[src/rtl/obs_histogram.sv]
// rtl/obs_histogram.sv - observed-count histogram feeding the chi-squared stage
//
// Collects NSAMPLES categorised samples into NBINS saturating bin counters,
// pulses calc_done when the run is complete, then serves one bin count per
// rd_rqst on O_out/data_rdy. A request once all bins have been served ends
// the readout and returns the block to IDLE.
//
// Ports:
//   clk, rst_n          clock (rising edge), synchronous active-low reset
//   start               begin/restart a collection run (single-cycle pulse)
//   samp_vld, samp_bin  sample strobe and its bin index
//   rd_rqst             request the next bin count
//   O_out, data_rdy     bin count and its one-cycle valid pulse
//   calc_done           one-cycle pulse when the run is complete
//   busy                high while collecting or reading out
//   bad_bin_cnt         saturating count of out-of-range samples
//   ovf                 sticky: some bin saturated during this run
module obs_histogram #(
    parameter int NBINS    = 6,
    parameter int POPSIZE  = 100,
    parameter int NSAMPLES = 65200,
    localparam int CW = $clog2(POPSIZE) + 8,
    localparam int BW = $clog2(NBINS),
    localparam int TW = $clog2(NSAMPLES + 1)
) (
    input  logic          clk,
    input  logic          rst_n,
    input  logic          start,
    input  logic          samp_vld,
    input  logic [BW-1:0] samp_bin,
    input  logic          rd_rqst,
    output logic [CW-1:0] O_out,
    output logic          data_rdy,
    output logic          calc_done,
    output logic          busy,
    output logic [7:0]    bad_bin_cnt,
    output logic          ovf
);

    localparam int RW = $clog2(NBINS + 1);

    typedef enum logic [1:0] {
        IDLE    = 2'd0,
        COLLECT = 2'd1,
        DONE    = 2'd2,
        READOUT = 2'd3
    } state_t;

    state_t          state_q, state_d;
    logic [CW-1:0]   cnt_q [NBINS];
    logic [CW-1:0]   cnt_d [NBINS];
    logic [TW-1:0]   samp_cnt_q, samp_cnt_d;
    logic [RW-1:0]   rd_idx_q, rd_idx_d;
    logic [CW-1:0]   o_out_q, o_out_d;
    logic            data_rdy_q, data_rdy_d;
    logic            calc_done_q, calc_done_d;
    logic            busy_q, busy_d;
    logic [7:0]      bad_q, bad_d;
    logic            ovf_q, ovf_d;
    logic            clear;

    always_comb begin
        state_d     = state_q;
        cnt_d       = cnt_q;
        samp_cnt_d  = samp_cnt_q;
        rd_idx_d    = rd_idx_q;
        o_out_d     = o_out_q;
        data_rdy_d  = 1'b0;
        bad_d       = bad_q;
        ovf_d       = ovf_q;
        // start only matters before results are published; it wins over a
        // same-cycle sample so a restart never carries stale data.
        clear       = start && (state_q == IDLE || state_q == COLLECT);

        case (state_q)
            IDLE: begin
                if (start) state_d = COLLECT;
            end
            COLLECT: begin
                if (!clear && samp_vld) begin
                    samp_cnt_d = samp_cnt_q + 1'b1;
                    if (int'(samp_bin) < NBINS) begin
                        for (int i = 0; i < NBINS; i++) begin
                            if (int'(samp_bin) == i) begin
                                if (cnt_q[i] == {CW{1'b1}}) ovf_d = 1'b1;
                                else                        cnt_d[i] = cnt_q[i] + 1'b1;
                            end
                        end
                    end else if (bad_q != 8'hff) begin
                        bad_d = bad_q + 8'd1;
                    end
                    if (samp_cnt_q == TW'(NSAMPLES - 1)) state_d = DONE;
                end
            end
            DONE: begin
                rd_idx_d = '0;
                state_d  = READOUT;
            end
            READOUT: begin
                if (rd_rqst) begin
                    if (rd_idx_q < RW'(NBINS)) begin
                        for (int i = 0; i < NBINS; i++) begin
                            if (int'(rd_idx_q) == i) o_out_d = cnt_q[i];
                        end
                        data_rdy_d = 1'b1;
                        rd_idx_d   = rd_idx_q + 1'b1;
                    end else begin
                        state_d = IDLE;
                    end
                end
            end
            default: state_d = IDLE;
        endcase

        if (clear) begin
            for (int i = 0; i < NBINS; i++) cnt_d[i] = '0;
            samp_cnt_d = '0;
            bad_d      = '0;
            ovf_d      = 1'b0;
        end

        // Flags are derived from the next state so they line up with it.
        calc_done_d = (state_d == DONE);
        busy_d      = (state_d == COLLECT) || (state_d == READOUT);
    end

    always_ff @(posedge clk) begin
        if (!rst_n) begin
            state_q     <= IDLE;
            for (int i = 0; i < NBINS; i++) cnt_q[i] <= '0;
            samp_cnt_q  <= '0;
            rd_idx_q    <= '0;
            o_out_q     <= '0;
            data_rdy_q  <= 1'b0;
            calc_done_q <= 1'b0;
            busy_q      <= 1'b0;
            bad_q       <= '0;
            ovf_q       <= 1'b0;
        end else begin
            state_q     <= state_d;
            cnt_q       <= cnt_d;
            samp_cnt_q  <= samp_cnt_d;
            rd_idx_q    <= rd_idx_d;
            o_out_q     <= o_out_d;
            data_rdy_q  <= data_rdy_d;
            calc_done_q <= calc_done_d;
            busy_q      <= busy_d;
            bad_q       <= bad_d;
            ovf_q       <= ovf_d;
        end
    end

    assign O_out       = o_out_q;
    assign data_rdy    = data_rdy_q;
    assign calc_done   = calc_done_q;
    assign busy        = busy_q;
    assign bad_bin_cnt = bad_q;
    assign ovf         = ovf_q;

endmodule

[config.mk]
export PLATFORM = asap7
export DESIGN_NAME = obs_histogram
export DESIGN_NICKNAME = d
export VERILOG_FILES = /design/src/rtl/obs_histogram.sv
export SDC_FILE = /design/constraint.sdc
export NUM_CORES = 1
export LEC_CHECK = 0
export ABC_AREA = 1
export BUFFER_PORTS_ARGS = -buffer_cell BUFx4_ASAP7_75t_R
export CORE_MARGIN = 0.5
export CORE_UTILIZATION = 45
export CORNER = BC
export CTS_BUF_LIST = BUFx8_ASAP7_75t_R
export DETAILED_ROUTE_END_ITERATION = 8
export HOLD_SLACK_MARGIN = 2.0
export PLACE_DENSITY = 0.66
export SLEW_MARGIN = 20
export SYNTH_ARGS = -nofsm -noshare
export SYNTH_HDL_FRONTEND = slang
export SYNTH_SLANG_ARGS = --single-unit
[constraint.sdc]
# times in ps, capacitances in fF
create_clock -name clk -period 220 [get_ports clk]
set_input_delay 11 -clock clk [delete_from_list [all_inputs] [get_ports clk]]
set_output_delay 11 -clock clk [all_outputs]
set_load 3 [all_outputs]
# Yosys cells after proc, flatten, opt, wreduce, memory -nomap -nowiden

Index checks and enable logic that the tools add are counted.

Div/mod/pow operators: 0
Reductions and logical operators: 23
Add/subtract/negate cells: 9
Multiply operators: 0
Shift-type cells: 0
Bitwise gates (word level): 8
Mux-type cells: 31
Order comparisons: 2
Equality and inequality tests: 26

Operators by type and width:

| cell                    | number |
|---|---|
| $add A15 B1 Y15 const B | 6 |
| $eq A15 B15 Y1 const B  | 6 |
| $mux W15                | 6 |
| $reduce_and A5 Y1       | 6 |
| $eq A3 B3 Y1 const B    | 8 |
| $add A16 B1 Y16 const B | 1 |
| $eq A16 B16 Y1 const B  | 1 |
| $mux W1                 | 16 |
| $mux W2                 | 5 |
| $reduce_and A3 Y1       | 3 |
| $add A8 B1 Y8 const B   | 1 |
| $eq A2 B2 Y1 const B    | 4 |
| $ne A8 B8 Y1 const B    | 1 |
| $not A1 Y1              | 8 |
| $pmux W2 S4             | 1 |
| $reduce_and A4 Y1       | 2 |
| $eq A3 B2 Y1 const B    | 2 |
| $logic_not A3 Y1        | 2 |
| $lt A3 B3 Y1 const B    | 2 |
| $mux W3                 | 2 |
| $pmux W3 S2             | 1 |
| $reduce_bool A6 Y1      | 1 |
| $eq A2 B1 Y1 const B    | 2 |
| $ne A2 B2 Y1 const B    | 2 |
| 8 further kinds         | 10 |

Memories kept: 0
ROM bits: 0
Output and inout port bits: 27
Bits in registers: 138
Input bits: 8
Logic and storage cells: 114
RAM bits: 0
Bits in latches: 0

# Logic depth before layout (Yosys ltp)

Gate-level depths: netlist of run 1.

Depth in word-level cells: 16
Mapped depth: 11
Gate-level depth less buffers: 11

# Worst setup path after synthesis of run 1

No wires, ideal clock.

Path kind: reg2reg
Start point: reg cnt_q[45] (netlist name)
End point: reg cnt_q[57] (netlist name)
Arrival time: 211.2 ps
Library setup time: 15.1 ps
Setup slack: -6.3 ps
Data required time: 204.9 ps
Clock period less this slack: 226.3 ps
Stages on the path, launching flop included: 12
Path buffers: 1
Path through: DFFHQNx1 -> NOR2x2 -> NAND2x2 -> NOR2x2 -> NAND2x2 -> NOR2x2 -> NAND2x2 -> NOR2x2 -> NOR2x2 -> BUFx6f -> OA21x2 -> OA21x2

Word-level cells in the longest chain between the ends: 3
Elaborated cells on any way between the ends: 4
Those cells by class: 1 x add/sub; 1 x eq/ne; 1 x bitwise; 1 x reduce/logical

Ends and longest elaborated chain:

| element                                                 | line | RTL |
|---|---|---|
| start: declaration                                      | 50   | `logic [CW-1:0] cnt_q [NBINS];` |
| start signal: assignment                                | 141  | `cnt_q <= cnt_d;` |
| branches (longest 3 deep; another with $add A15 B1 Y15) | -    |  |

Parallel ways; which one is timed is not known.
A chain may end at the register's enable or synchronous reset.

# Worst setup path in the final report of run 1

Start point: reg cnt_q[1] (netlist name)
End point: reg cnt_q[12] (netlist name)

The elaborated chain is that of the path after synthesis.

==> metrics.txt, run 1 <==
# TYPE chip_impl_metric gauge
chip_impl_metric{name="finalInstanceArea",unit="µm²"} 143
chip_impl_metric{name="critPathBufInv",unit=""} 1
chip_impl_metric{name="post_synth_xor_area_fraction",unit="%"} 3.96
chip_impl_metric{name="avgSynthCellArea",unit="µm²"} 0.118
chip_impl_metric{name="route.detailed.drc",unit=""} 0
chip_impl_metric{name="netlist_area",unit="µm²"} 125
chip_impl_metric{name="number_of_antenna_violating_nets_in_the_routed_design",unit=""} 0
chip_impl_metric{name="cts_inserted_buffers",unit=""} 17
chip_impl_metric{name="port-buffer-count",unit=""} 34
chip_impl_metric{name="die_h",unit="µm"} 17.7
chip_impl_metric{name="ir_worst_vdd",unit="mV"} 6.92
chip_impl_info{name="run_status",value="finished, final reports clean"} 1
chip_impl_metric{name="total_m3_wirelength_after_detailed_routing",unit="µm"} 1150
chip_impl_metric{name="synth_cells",unit=""} 1061
chip_impl_info{name="critical_path_cell_list",value="NOR2x2 -> AND2x4 -> NAND2x1 -> NOR2x1 -> NAND2x2 -> INVx1 -> NAND2x1 -> XOR2x2 -> AND2x2 -> OA21x2"} 1
chip_impl_metric{name="leakage",unit="µW"} 0.0970
chip_impl_metric{name="yosys.area.top_type_share",unit="%"} 31.8
chip_impl_metric{name="dp_slack",unit="ps"} -0.446
chip_impl_metric{name="dieWidth",unit="µm"} 17.7
chip_impl_metric{name="cellPowerDensity",unit="nW/µm²"} 12800
chip_impl_info{name="grt_setup_unrepaired",value="true"} 1
chip_impl_metric{name="max-clock-path-buffers",unit=""} 2
chip_impl_metric{name="route.m4.wl",unit="µm"} 144
chip_impl_info{name="crit_slowest_cell",value="DFFHQNx2"} 1
chip_impl_metric{name="starting_utilization_of_the_core_area",unit="%"} 45.8
chip_impl_metric{name="place.gp.congestion",unit=""} 0.572
chip_impl_metric{name="drt_first_pass_iters",unit=""} 4
chip_impl_metric{name="finalNetCount",unit=""} 1179
chip_impl_metric{name="worst-endpoint-arrival",unit="ps"} 252
chip_impl_metric{name="grt_start_max_net_pins",unit=""} 42
chip_impl_metric{name="register_bit_count_reported_by_yosys",unit=""} 137
chip_impl_metric{name="final_max_slew_viol_count",unit=""} 0
chip_impl_metric{name="place_area",unit="µm²"} 137
chip_impl_metric{name="drt-total-wl",unit="µm"} 2340
chip_impl_metric{name="timing.final.crit_share",unit="%"} 95.6
chip_impl_metric{name="worst_skew_pair.late_latency",unit="ps"} 49
chip_impl_metric{name="drt-m2-wl",unit="µm"} 1020
chip_impl_metric{name="final-instance-count-excl-fill",unit=""} 1306
chip_impl_metric{name="place.detailed.instances",unit=""} 1264
chip_impl_metric{name="avgRoutedWirePerCell",unit="µm"} 1.79
chip_impl_metric{name="timing.final.hold_violations",unit=""} 0
chip_impl_metric{name="finalWorstSetupSlack",unit="ps"} 9.76
chip_impl_metric{name="minimum_clock_period",unit="ps"} 210
chip_impl_metric{name="routed_via_count_divided_by_cell_count",unit=""} 6.69
chip_impl_metric{name="flow.area_growth_from_synthesis",unit="%"} 13.7
chip_impl_info{name="tritoncts_clock_tree",value="built"} 1
chip_impl_metric{name="placementRows",unit=""} 61
chip_impl_metric{name="clkTransAtPathRegs",unit="ps"} 14
chip_impl_metric{name="number_of_global_route_vias_before_repair",unit=""} 7971
chip_impl_metric{name="cts.sinks",unit=""} 137
chip_impl_metric{name="synth-warning-count",unit=""} 1
chip_impl_metric{name="finish.utilization",unit="%"} 52.1
chip_impl_metric{name="filler_cell_count",unit=""} 1493
chip_impl_metric{name="ios",unit=""} 35
chip_impl_info{name="netlist_top_cells_area",value="DFFHQNx1 (32%), NOR2x1 (8.6%), AOI21x1 (8.3%), AO21x1 (6.8%), NAND2x1 (6.6%)"} 1
chip_impl_info{name="synth.largest_area_cell",value="DFFHQNx1"} 1
chip_impl_metric{name="fin_worst_skew",unit="ps"} 4.36
chip_impl_metric{name="synthesis.nets",unit=""} 1069
chip_impl_metric{name="yosys.area_share.adder",unit="%"} 0
chip_impl_metric{name="synth-compound-area-share",unit="%"} 25.0
chip_impl_metric{name="die_area",unit="µm²"} 313
chip_impl_metric{name="gr-usage-all-layers",unit="%"} 9.20
chip_impl_metric{name="path_max_fanout",unit=""} 3
chip_impl_metric{name="grt_pass1_wl",unit="µm"} 3790
chip_impl_metric{name="tightest_slew",unit="ps"} 72.8
chip_impl_metric{name="yosys.cell_types.count",unit=""} 37
chip_impl_metric{name="htree_num_levels",unit=""} 4
chip_impl_metric{name="max_freq",unit="GHz"} 4.76
chip_impl_metric{name="number_of_design_rule_violations_left_by_the_first_detailed_router_iteration",unit=""} 136
chip_impl_metric{name="timing.critical_path.required",unit="ps"} 261
chip_impl_metric{name="relSlewSlack",unit="%"} 77.2
chip_impl_metric{name="synthSimpleGateAreaFrac",unit="%"} 30.8
chip_impl_metric{name="critical_path.max_stage_delay",unit="ps"} 46
chip_impl_metric{name="dp_hpwl",unit="µm"} 1800
chip_impl_info{name="clock-root-buffer",value="BUFx8"} 1
chip_impl_info{name="synth_comb_area_leader",value="simple AND/OR/NAND/NOR gates"} 1
chip_impl_info{name="timing_worst_setup_path_type",value="register to register"} 1
chip_impl_metric{name="globalRoute.totalOverflow",unit=""} 0
chip_impl_info{name="worst_setup_path_end_kind",value="register"} 1
chip_impl_metric{name="fraction_of_layout_instances_using_a_drive_strength_above_1",unit="%"} 29.3
chip_impl_metric{name="synth.yosys.seq_area_share",unit="%"} 31.8
chip_impl_metric{name="design.core.area",unit="µm²"} 274
chip_impl_metric{name="async_set_or_reset_flop_fraction_in_the_synthesized_netlist",unit="%"} 0
chip_impl_info{name="synth-main-ff-cell",value="DFFHQNx1"} 1
chip_impl_info{name="path_delay_family",value="simple AND/OR/NAND/NOR gates"} 1
chip_impl_metric{name="diodes",unit=""} 0
chip_impl_info{name="critical_path.startpoint_type",value="register"} 1
chip_impl_info{name="critPathMostFrequentCell",value="NAND2x1"} 1
chip_impl_metric{name="final-setup-viol-count",unit=""} 0
chip_impl_info{name="min_path_type",value="primary input to register"} 1
chip_impl_metric{name="max_cap_violations",unit=""} 0
chip_impl_metric{name="route.vias.total",unit=""} 8742
[synth_stat cells, types with 5 or more instances]
cell,count
NOR2x1,124
XOR2x2,30
AO21x1,97
NAND3x1,10
DFFHQNx1,137
AND4x1,7
BUFx2,35
NOR2x2,11
NOR3x1,9
NAND2x2,8
OAI21x1,43
OA211x2,5
AOI21x1,89
AOI211x1,5
NAND2x1,95
INVx1,149
BUFx3,5
OA21x2,51
AND2x2,53
AND3x1,60
[cell families after synthesis]
group | count (synthesis)
compound gates | 295
xor+xnor | 31
buf+inv | 200
flops | 137
simple gates | 398
[layout by cell type, fill, tap and decap left out, drive strengths merged, types with 10 or more instances in the layout]
| cell type | n |
|---|---|
| OA21 | 51 |
| DFFHQN | 137 |
| NOR3 | 10 |
| OAI21 | 43 |
| AND3 | 64 |
| INV | 168 |
| AND2 | 53 |
| AO21 | 97 |
| AND4 | 10 |
| NAND3 | 11 |
| NAND2 | 103 |
| BUF | 154 |
| AOI21 | 89 |
| XOR2 | 30 |
| NOR2 | 136 |
[stage by stage]
step	total power, µW	hold WS [ps]	TNS (ps)
2_1_floorplan	1020	13.7	-25.4
3_3_place_gp	1040	38.6	0
3_5_place_dp	1040	38.5	-0.691
4_1_cts	1830	2.04	0
5_1_grt	1860	2.67	-0.136
6_report	1820	3.89	0
[flip-flops by register name (all words and copies together), names as in the netlist]
| name | count |
|---|---|
| O_out | 15 |
| bad_bin_cnt | 8 |
| calc_done | 1 |
| cnt_q | 90 |
| data_rdy | 1 |
| ovf | 1 |
| rd_idx_q | 3 |
| samp_cnt_q | 16 |
| state_q | 2 |
[per-layer routing]
metal | global-route usage (%) | part of all wire, %
M7 | 0 | 0
M6 | 0 | 0
M5 | 1.36 | 0.98
M2 | 22.8 | 43
M3 | 18.6 | 49
M4 | 1.99 | 6.2
[path summary, 6_finish.rpt]
path	startpoint	end	slack, ps	cells past startpoint
setup / recovery	cnt_q[1]	cnt_q[12]	10	10
hold reg to reg	cnt_q[44]	cnt_q[44]	39	1
hold / removal	samp_bin[2]	ovf	4	4
setup reg to reg	cnt_q[1]	cnt_q[12]	10	10
[power by group]
group	total, µW	internal (µW)	leakage, µW	switching (µW)
logic	72.5	25.4	0.0708	47.0
clock network	809	417	0.00354	392
registers	941	940	0.0227	0.839
[layout make-up]
cell class	instances	area, µm²	area share, %
Multi-Input combinational cell	725	75.2	52.7
Sequential cell	137	40.0	28.0
Timing Repair Buffer	135	12.7	8.93
Inverter	155	6.91	4.84
Tap cell	122	3.56	2.49
Clock buffer	19	3.32	2.33
Clock inverter	13	0.962	0.675
[worst min-delay path: cells and delay by family]
family                 cells  cell delay, ps
buffers and inverters      1              17
AOI/OAI and AO/OA          3              34
[timing repair]
item,4_1_cts,5_1_grt
setup buffers,0,5
endpoints found under the setup margin,2,11
gates cloned,0,1
hold buffers,4,0
hold endpoints to repair,7,0
gates resized for setup,1,0
pin swaps,0,4
No activity file was read; power rests on OpenSTA's default activity.
==> inputs of run 2 (changes only) <==
Settings changed: ABC_AREA 1 to 0.
==> run 2 against run 1 <==
  * Hold slack gained 1.3 ps
  * Utilization up 2.4 points
  * Highest routed layer unchanged
  * Clock skew decreased by 0.41 ps
  * Via count is 9.3% lower
  * Critical path type unchanged
  * Largest cell class unchanged
  * Critical endpoint is now samp_cnt_q[15]
==> metrics.txt, run 2 <==
# TYPE chip_impl_metric gauge
chip_impl_metric{name="clkTransAtPathRegs",unit="ps"} 13
chip_impl_metric{name="synth_cells",unit=""} 794
chip_impl_metric{name="max_cap_violations",unit=""} 0
chip_impl_metric{name="avgSynthCellArea",unit="µm²"} 0.131
chip_impl_metric{name="fin_tns_setup",unit="ps"} 0
chip_impl_metric{name="route.detailed.drc",unit=""} 0
chip_impl_metric{name="relSlewSlack",unit="%"} 74.3
chip_impl_metric{name="total_m3_wirelength_after_detailed_routing",unit="µm"} 1100
chip_impl_info{name="tritoncts_clock_tree",value="built"} 1
chip_impl_metric{name="synth.yosys.seq_area_share",unit="%"} 38.5
chip_impl_info{name="synth-main-ff-cell",value="DFFHQNx1"} 1
chip_impl_info{name="critPathMostFrequentCell",value="OR5x1"} 1
chip_impl_info{name="hold_path.startpoint",value="samp_bin[2]"} 1
chip_impl_info{name="dr.max_layer_used",value="M5"} 1
chip_impl_metric{name="critical_path.max_stage_delay",unit="ps"} 46
chip_impl_metric{name="dp_slack",unit="ps"} -5.92
chip_impl_info{name="worst_setup_path_end_kind",value="register"} 1
chip_impl_metric{name="path_max_fanout",unit=""} 4
chip_impl_metric{name="timing.final.crit_share",unit="%"} 99.7
chip_impl_metric{name="register_bit_count_reported_by_yosys",unit=""} 137
chip_impl_metric{name="die_area",unit="µm²"} 262
chip_impl_info{name="clock-root-buffer",value="BUFx8"} 1
chip_impl_metric{name="fraction_of_layout_instances_using_a_drive_strength_above_1",unit="%"} 40.1
chip_impl_metric{name="timing.critical_path.required",unit="ps"} 261
chip_impl_metric{name="globalRoute.totalOverflow",unit=""} 0
chip_impl_metric{name="number_of_antenna_violating_nets_in_the_routed_design",unit=""} 0
chip_impl_metric{name="final_max_slew_viol_count",unit=""} 0
chip_impl_metric{name="yosys.area.top_type_share",unit="%"} 38.5
chip_impl_metric{name="max-clock-path-buffers",unit=""} 2
chip_impl_metric{name="dieWidth",unit="µm"} 16.2
chip_impl_metric{name="drt-m2-wl",unit="µm"} 846
chip_impl_info{name="critical_path_cell_list",value="INVx3 -> OR5x1 -> OR5x1 -> BUFx3 -> OR4x1 -> XOR2x2 -> AND2x2"} 1
chip_impl_metric{name="worst_skew_pair.late_latency",unit="ps"} 49
chip_impl_info{name="setup.worst_path.start",value="state_q[1]"} 1
chip_impl_metric{name="diodes",unit=""} 0
chip_impl_metric{name="netlist_area",unit="µm²"} 104
chip_impl_metric{name="placementRows",unit=""} 56
chip_impl_metric{name="minimum_clock_period",unit="ps"} 219
chip_impl_info{name="final_cell_mix",value="DFFHQNx1 (136), BUFx3 (125), AND3x1 (91)"} 1
chip_impl_metric{name="drt-total-wl",unit="µm"} 2170
chip_impl_metric{name="dp_hpwl",unit="µm"} 1650
chip_impl_metric{name="htree_num_levels",unit=""} 4
chip_impl_info{name="run_status",value="finished, final reports clean"} 1
chip_impl_info{name="timing.rr.start",value="state_q[1]"} 1
chip_impl_metric{name="number_of_design_rule_violations_left_by_the_first_detailed_router_iteration",unit=""} 168
chip_impl_metric{name="routed_via_count_divided_by_cell_count",unit=""} 7.49
chip_impl_info{name="ys_top_cells_by_count",value="DFFHQNx1 (137), AND3x1 (91), OR3x1 (63)"} 1
chip_impl_metric{name="finalWorstSetupSlack",unit="ps"} 0.643
chip_impl_metric{name="flow.area_growth_from_synthesis",unit="%"} 20.1
chip_impl_metric{name="die_h",unit="µm"} 16.2
chip_impl_metric{name="grt_pass1_wl",unit="µm"} 3470
chip_impl_metric{name="gr-usage-all-layers",unit="%"} 10.2
chip_impl_metric{name="finalHoldWorstSlack",unit="ps"} 5.22
chip_impl_info{name="crit_slowest_cell",value="DFFHQNx2"} 1
chip_impl_metric{name="largest_register_ff_count",unit=""} 90
chip_impl_metric{name="starting_utilization_of_the_core_area",unit="%"} 45.3
chip_impl_metric{name="worst-endpoint-arrival",unit="ps"} 261
chip_impl_metric{name="timing.final.hold_violations",unit=""} 0
chip_impl_metric{name="final-setup-viol-count",unit=""} 0
chip_impl_info{name="top_register",value="cnt_q"} 1
chip_impl_metric{name="avgRoutedWirePerCell",unit="µm"} 2.05
chip_impl_info{name="netlist_top_cells_area",value="DFFHQNx1 (39%), AND3x1 (7.7%), OAI21x1 (6.0%), OR3x1 (5.3%), OA21x2 (3.9%)"} 1
chip_impl_metric{name="yosys.cell_types.count",unit=""} 33
chip_impl_metric{name="fin_worst_skew",unit="ps"} 3.95
chip_impl_metric{name="critPathBufInv",unit=""} 2
chip_impl_metric{name="finalNetCount",unit=""} 942
chip_impl_metric{name="port-buffer-count",unit=""} 34
chip_impl_metric{name="ios",unit=""} 35
chip_impl_metric{name="number_of_global_route_vias_before_repair",unit=""} 7255
chip_impl_metric{name="route.m4.wl",unit="µm"} 159
chip_impl_metric{name="leakage",unit="µW"} 0.0922
chip_impl_metric{name="place.gp.congestion",unit=""} 0.576
chip_impl_metric{name="grt_start_max_net_pins",unit=""} 53
chip_impl_metric{name="max_freq",unit="GHz"} 4.56
chip_impl_metric{name="drt_first_pass_iters",unit=""} 4
chip_impl_metric{name="ir_worst_vdd",unit="mV"} 7.53
chip_impl_metric{name="synthesis.nets",unit=""} 802
chip_impl_metric{name="design.core.area",unit="µm²"} 229
chip_impl_info{name="grt_setup_unrepaired",value="true"} 1
chip_impl_metric{name="cts.sinks",unit=""} 137
chip_impl_info{name="timing_worst_setup_path_type",value="register to register"} 1
chip_impl_metric{name="cts_inserted_buffers",unit=""} 17
chip_impl_info{name="critical_path.startpoint_type",value="register"} 1
chip_impl_metric{name="synth-warning-count",unit=""} 1
chip_impl_info{name="synth_most_common_cell",value="DFFHQNx1"} 1
chip_impl_metric{name="route.vias.total",unit=""} 7931
chip_impl_info{name="path_delay_family",value="simple AND/OR/NAND/NOR gates"} 1
chip_impl_info{name="mostFrequentLayoutCell",value="DFFHQNx1"} 1
chip_impl_metric{name="async_set_or_reset_flop_fraction_in_the_synthesized_netlist",unit="%"} 0
chip_impl_info{name="synth.largest_area_cell",value="DFFHQNx1"} 1
chip_impl_info{name="min_path_type",value="primary input to register"} 1
chip_impl_metric{name="cellPowerDensity",unit="nW/µm²"} 14700
chip_impl_metric{name="tightest_slew",unit="ps"} 82.3
run 2: cell count changes in the layout (fill, tap and decap cells not counted), moves of 19 or more:
cell | before | now
AOI21x1 | 89 | 27
AO21x1 | 96 | 21
NAND2x1 | 94 | 43
OR3x1 | 1 | 59
BUFx3 | 88 | 125
OR4x1 | 4 | 37
AND3x1 | 60 | 91
OR2x2 | 2 | 21
NOR2x1 | 125 | 13
INVx1 | 150 | 54
run 2: path summary, 6_finish.rpt:
kind / to / slack (ps) / depth (start not counted)
worst max-delay path: samp_cnt_q[15] / 0.6 / 7
worst min-delay path: ovf / 5 / 4
worst max register to register: samp_cnt_q[15] / 0.6 / 7
worst min register to register: cnt_q[44] / 38 / 1
run 2: cell type report:
cell class | instances | area (µm²)
clock buffers | 19 | 3.32
clock inverters | 13 | 1.57
fillers | 1143 | 104
inverters | 54 | 2.39
multi-input cells | 550 | 57.7
flip-flops and latches | 137 | 40.0
well taps | 112 | 3.27
repair buffers | 174 | 16.2
run 2: timing repair:
action | CTS | global route
hold buffers | 5 | 0
setup buffers | 2 | 5
hold endpoints to repair | 23 | 0
gates resized for setup | 0 | 3
endpoints found under the setup margin | 4 | 8
pin swaps | 9 | 3
run 2: worst register-to-register path, stage delays in order, from the launching register on:
cell,delay (ps)
DFFHQNx2,46
INVx3,8
OR5x1,36
OR5x1,36
BUFx3,18
OR4x1,29
XOR2x2,25
AND2x2,14
run 2: cells by family after synthesis:
group	Yosys count	synth area share [%]
compound gates	179	20.1
xor+xnor	31	4.80
buf+inv	107	6.10
flops	137	38.5
simple gates	340	30.4
run 2: per-layer routing:
layer | up-vias | GRT usage (%)
M3 | 417 | 20.7
M4 | 61 | 2.18
M1 | 3127 | -
M2 | 4326 | 23.7
M5 | 0 | 3.11
M7 | - | 0
M6 | 0 | 0
run 2: report_power, final:
part | switching [µW] | internal, µW | total, µW
clock network | 410 | 426 | 836
registers | 0.992 | 940 | 941
logic | 36.1 | 22.6 | 58.7
total | 447 | 1390 | 1840
run 2: per-stage QoR:
step | util (%) | total power [µW] | instances | area, µm²
after floorplan | - | 1010 | 794 | 104
after global placement | 51.8 | 1030 | 1015 | 119
after detailed placement | 51.8 | 1030 | 1015 | 119
after CTS | 54.2 | 1840 | 1054 | 124
after global routing | 54.4 | 1870 | 1059 | 124
final | 54.4 | 1840 | 1059 | 124
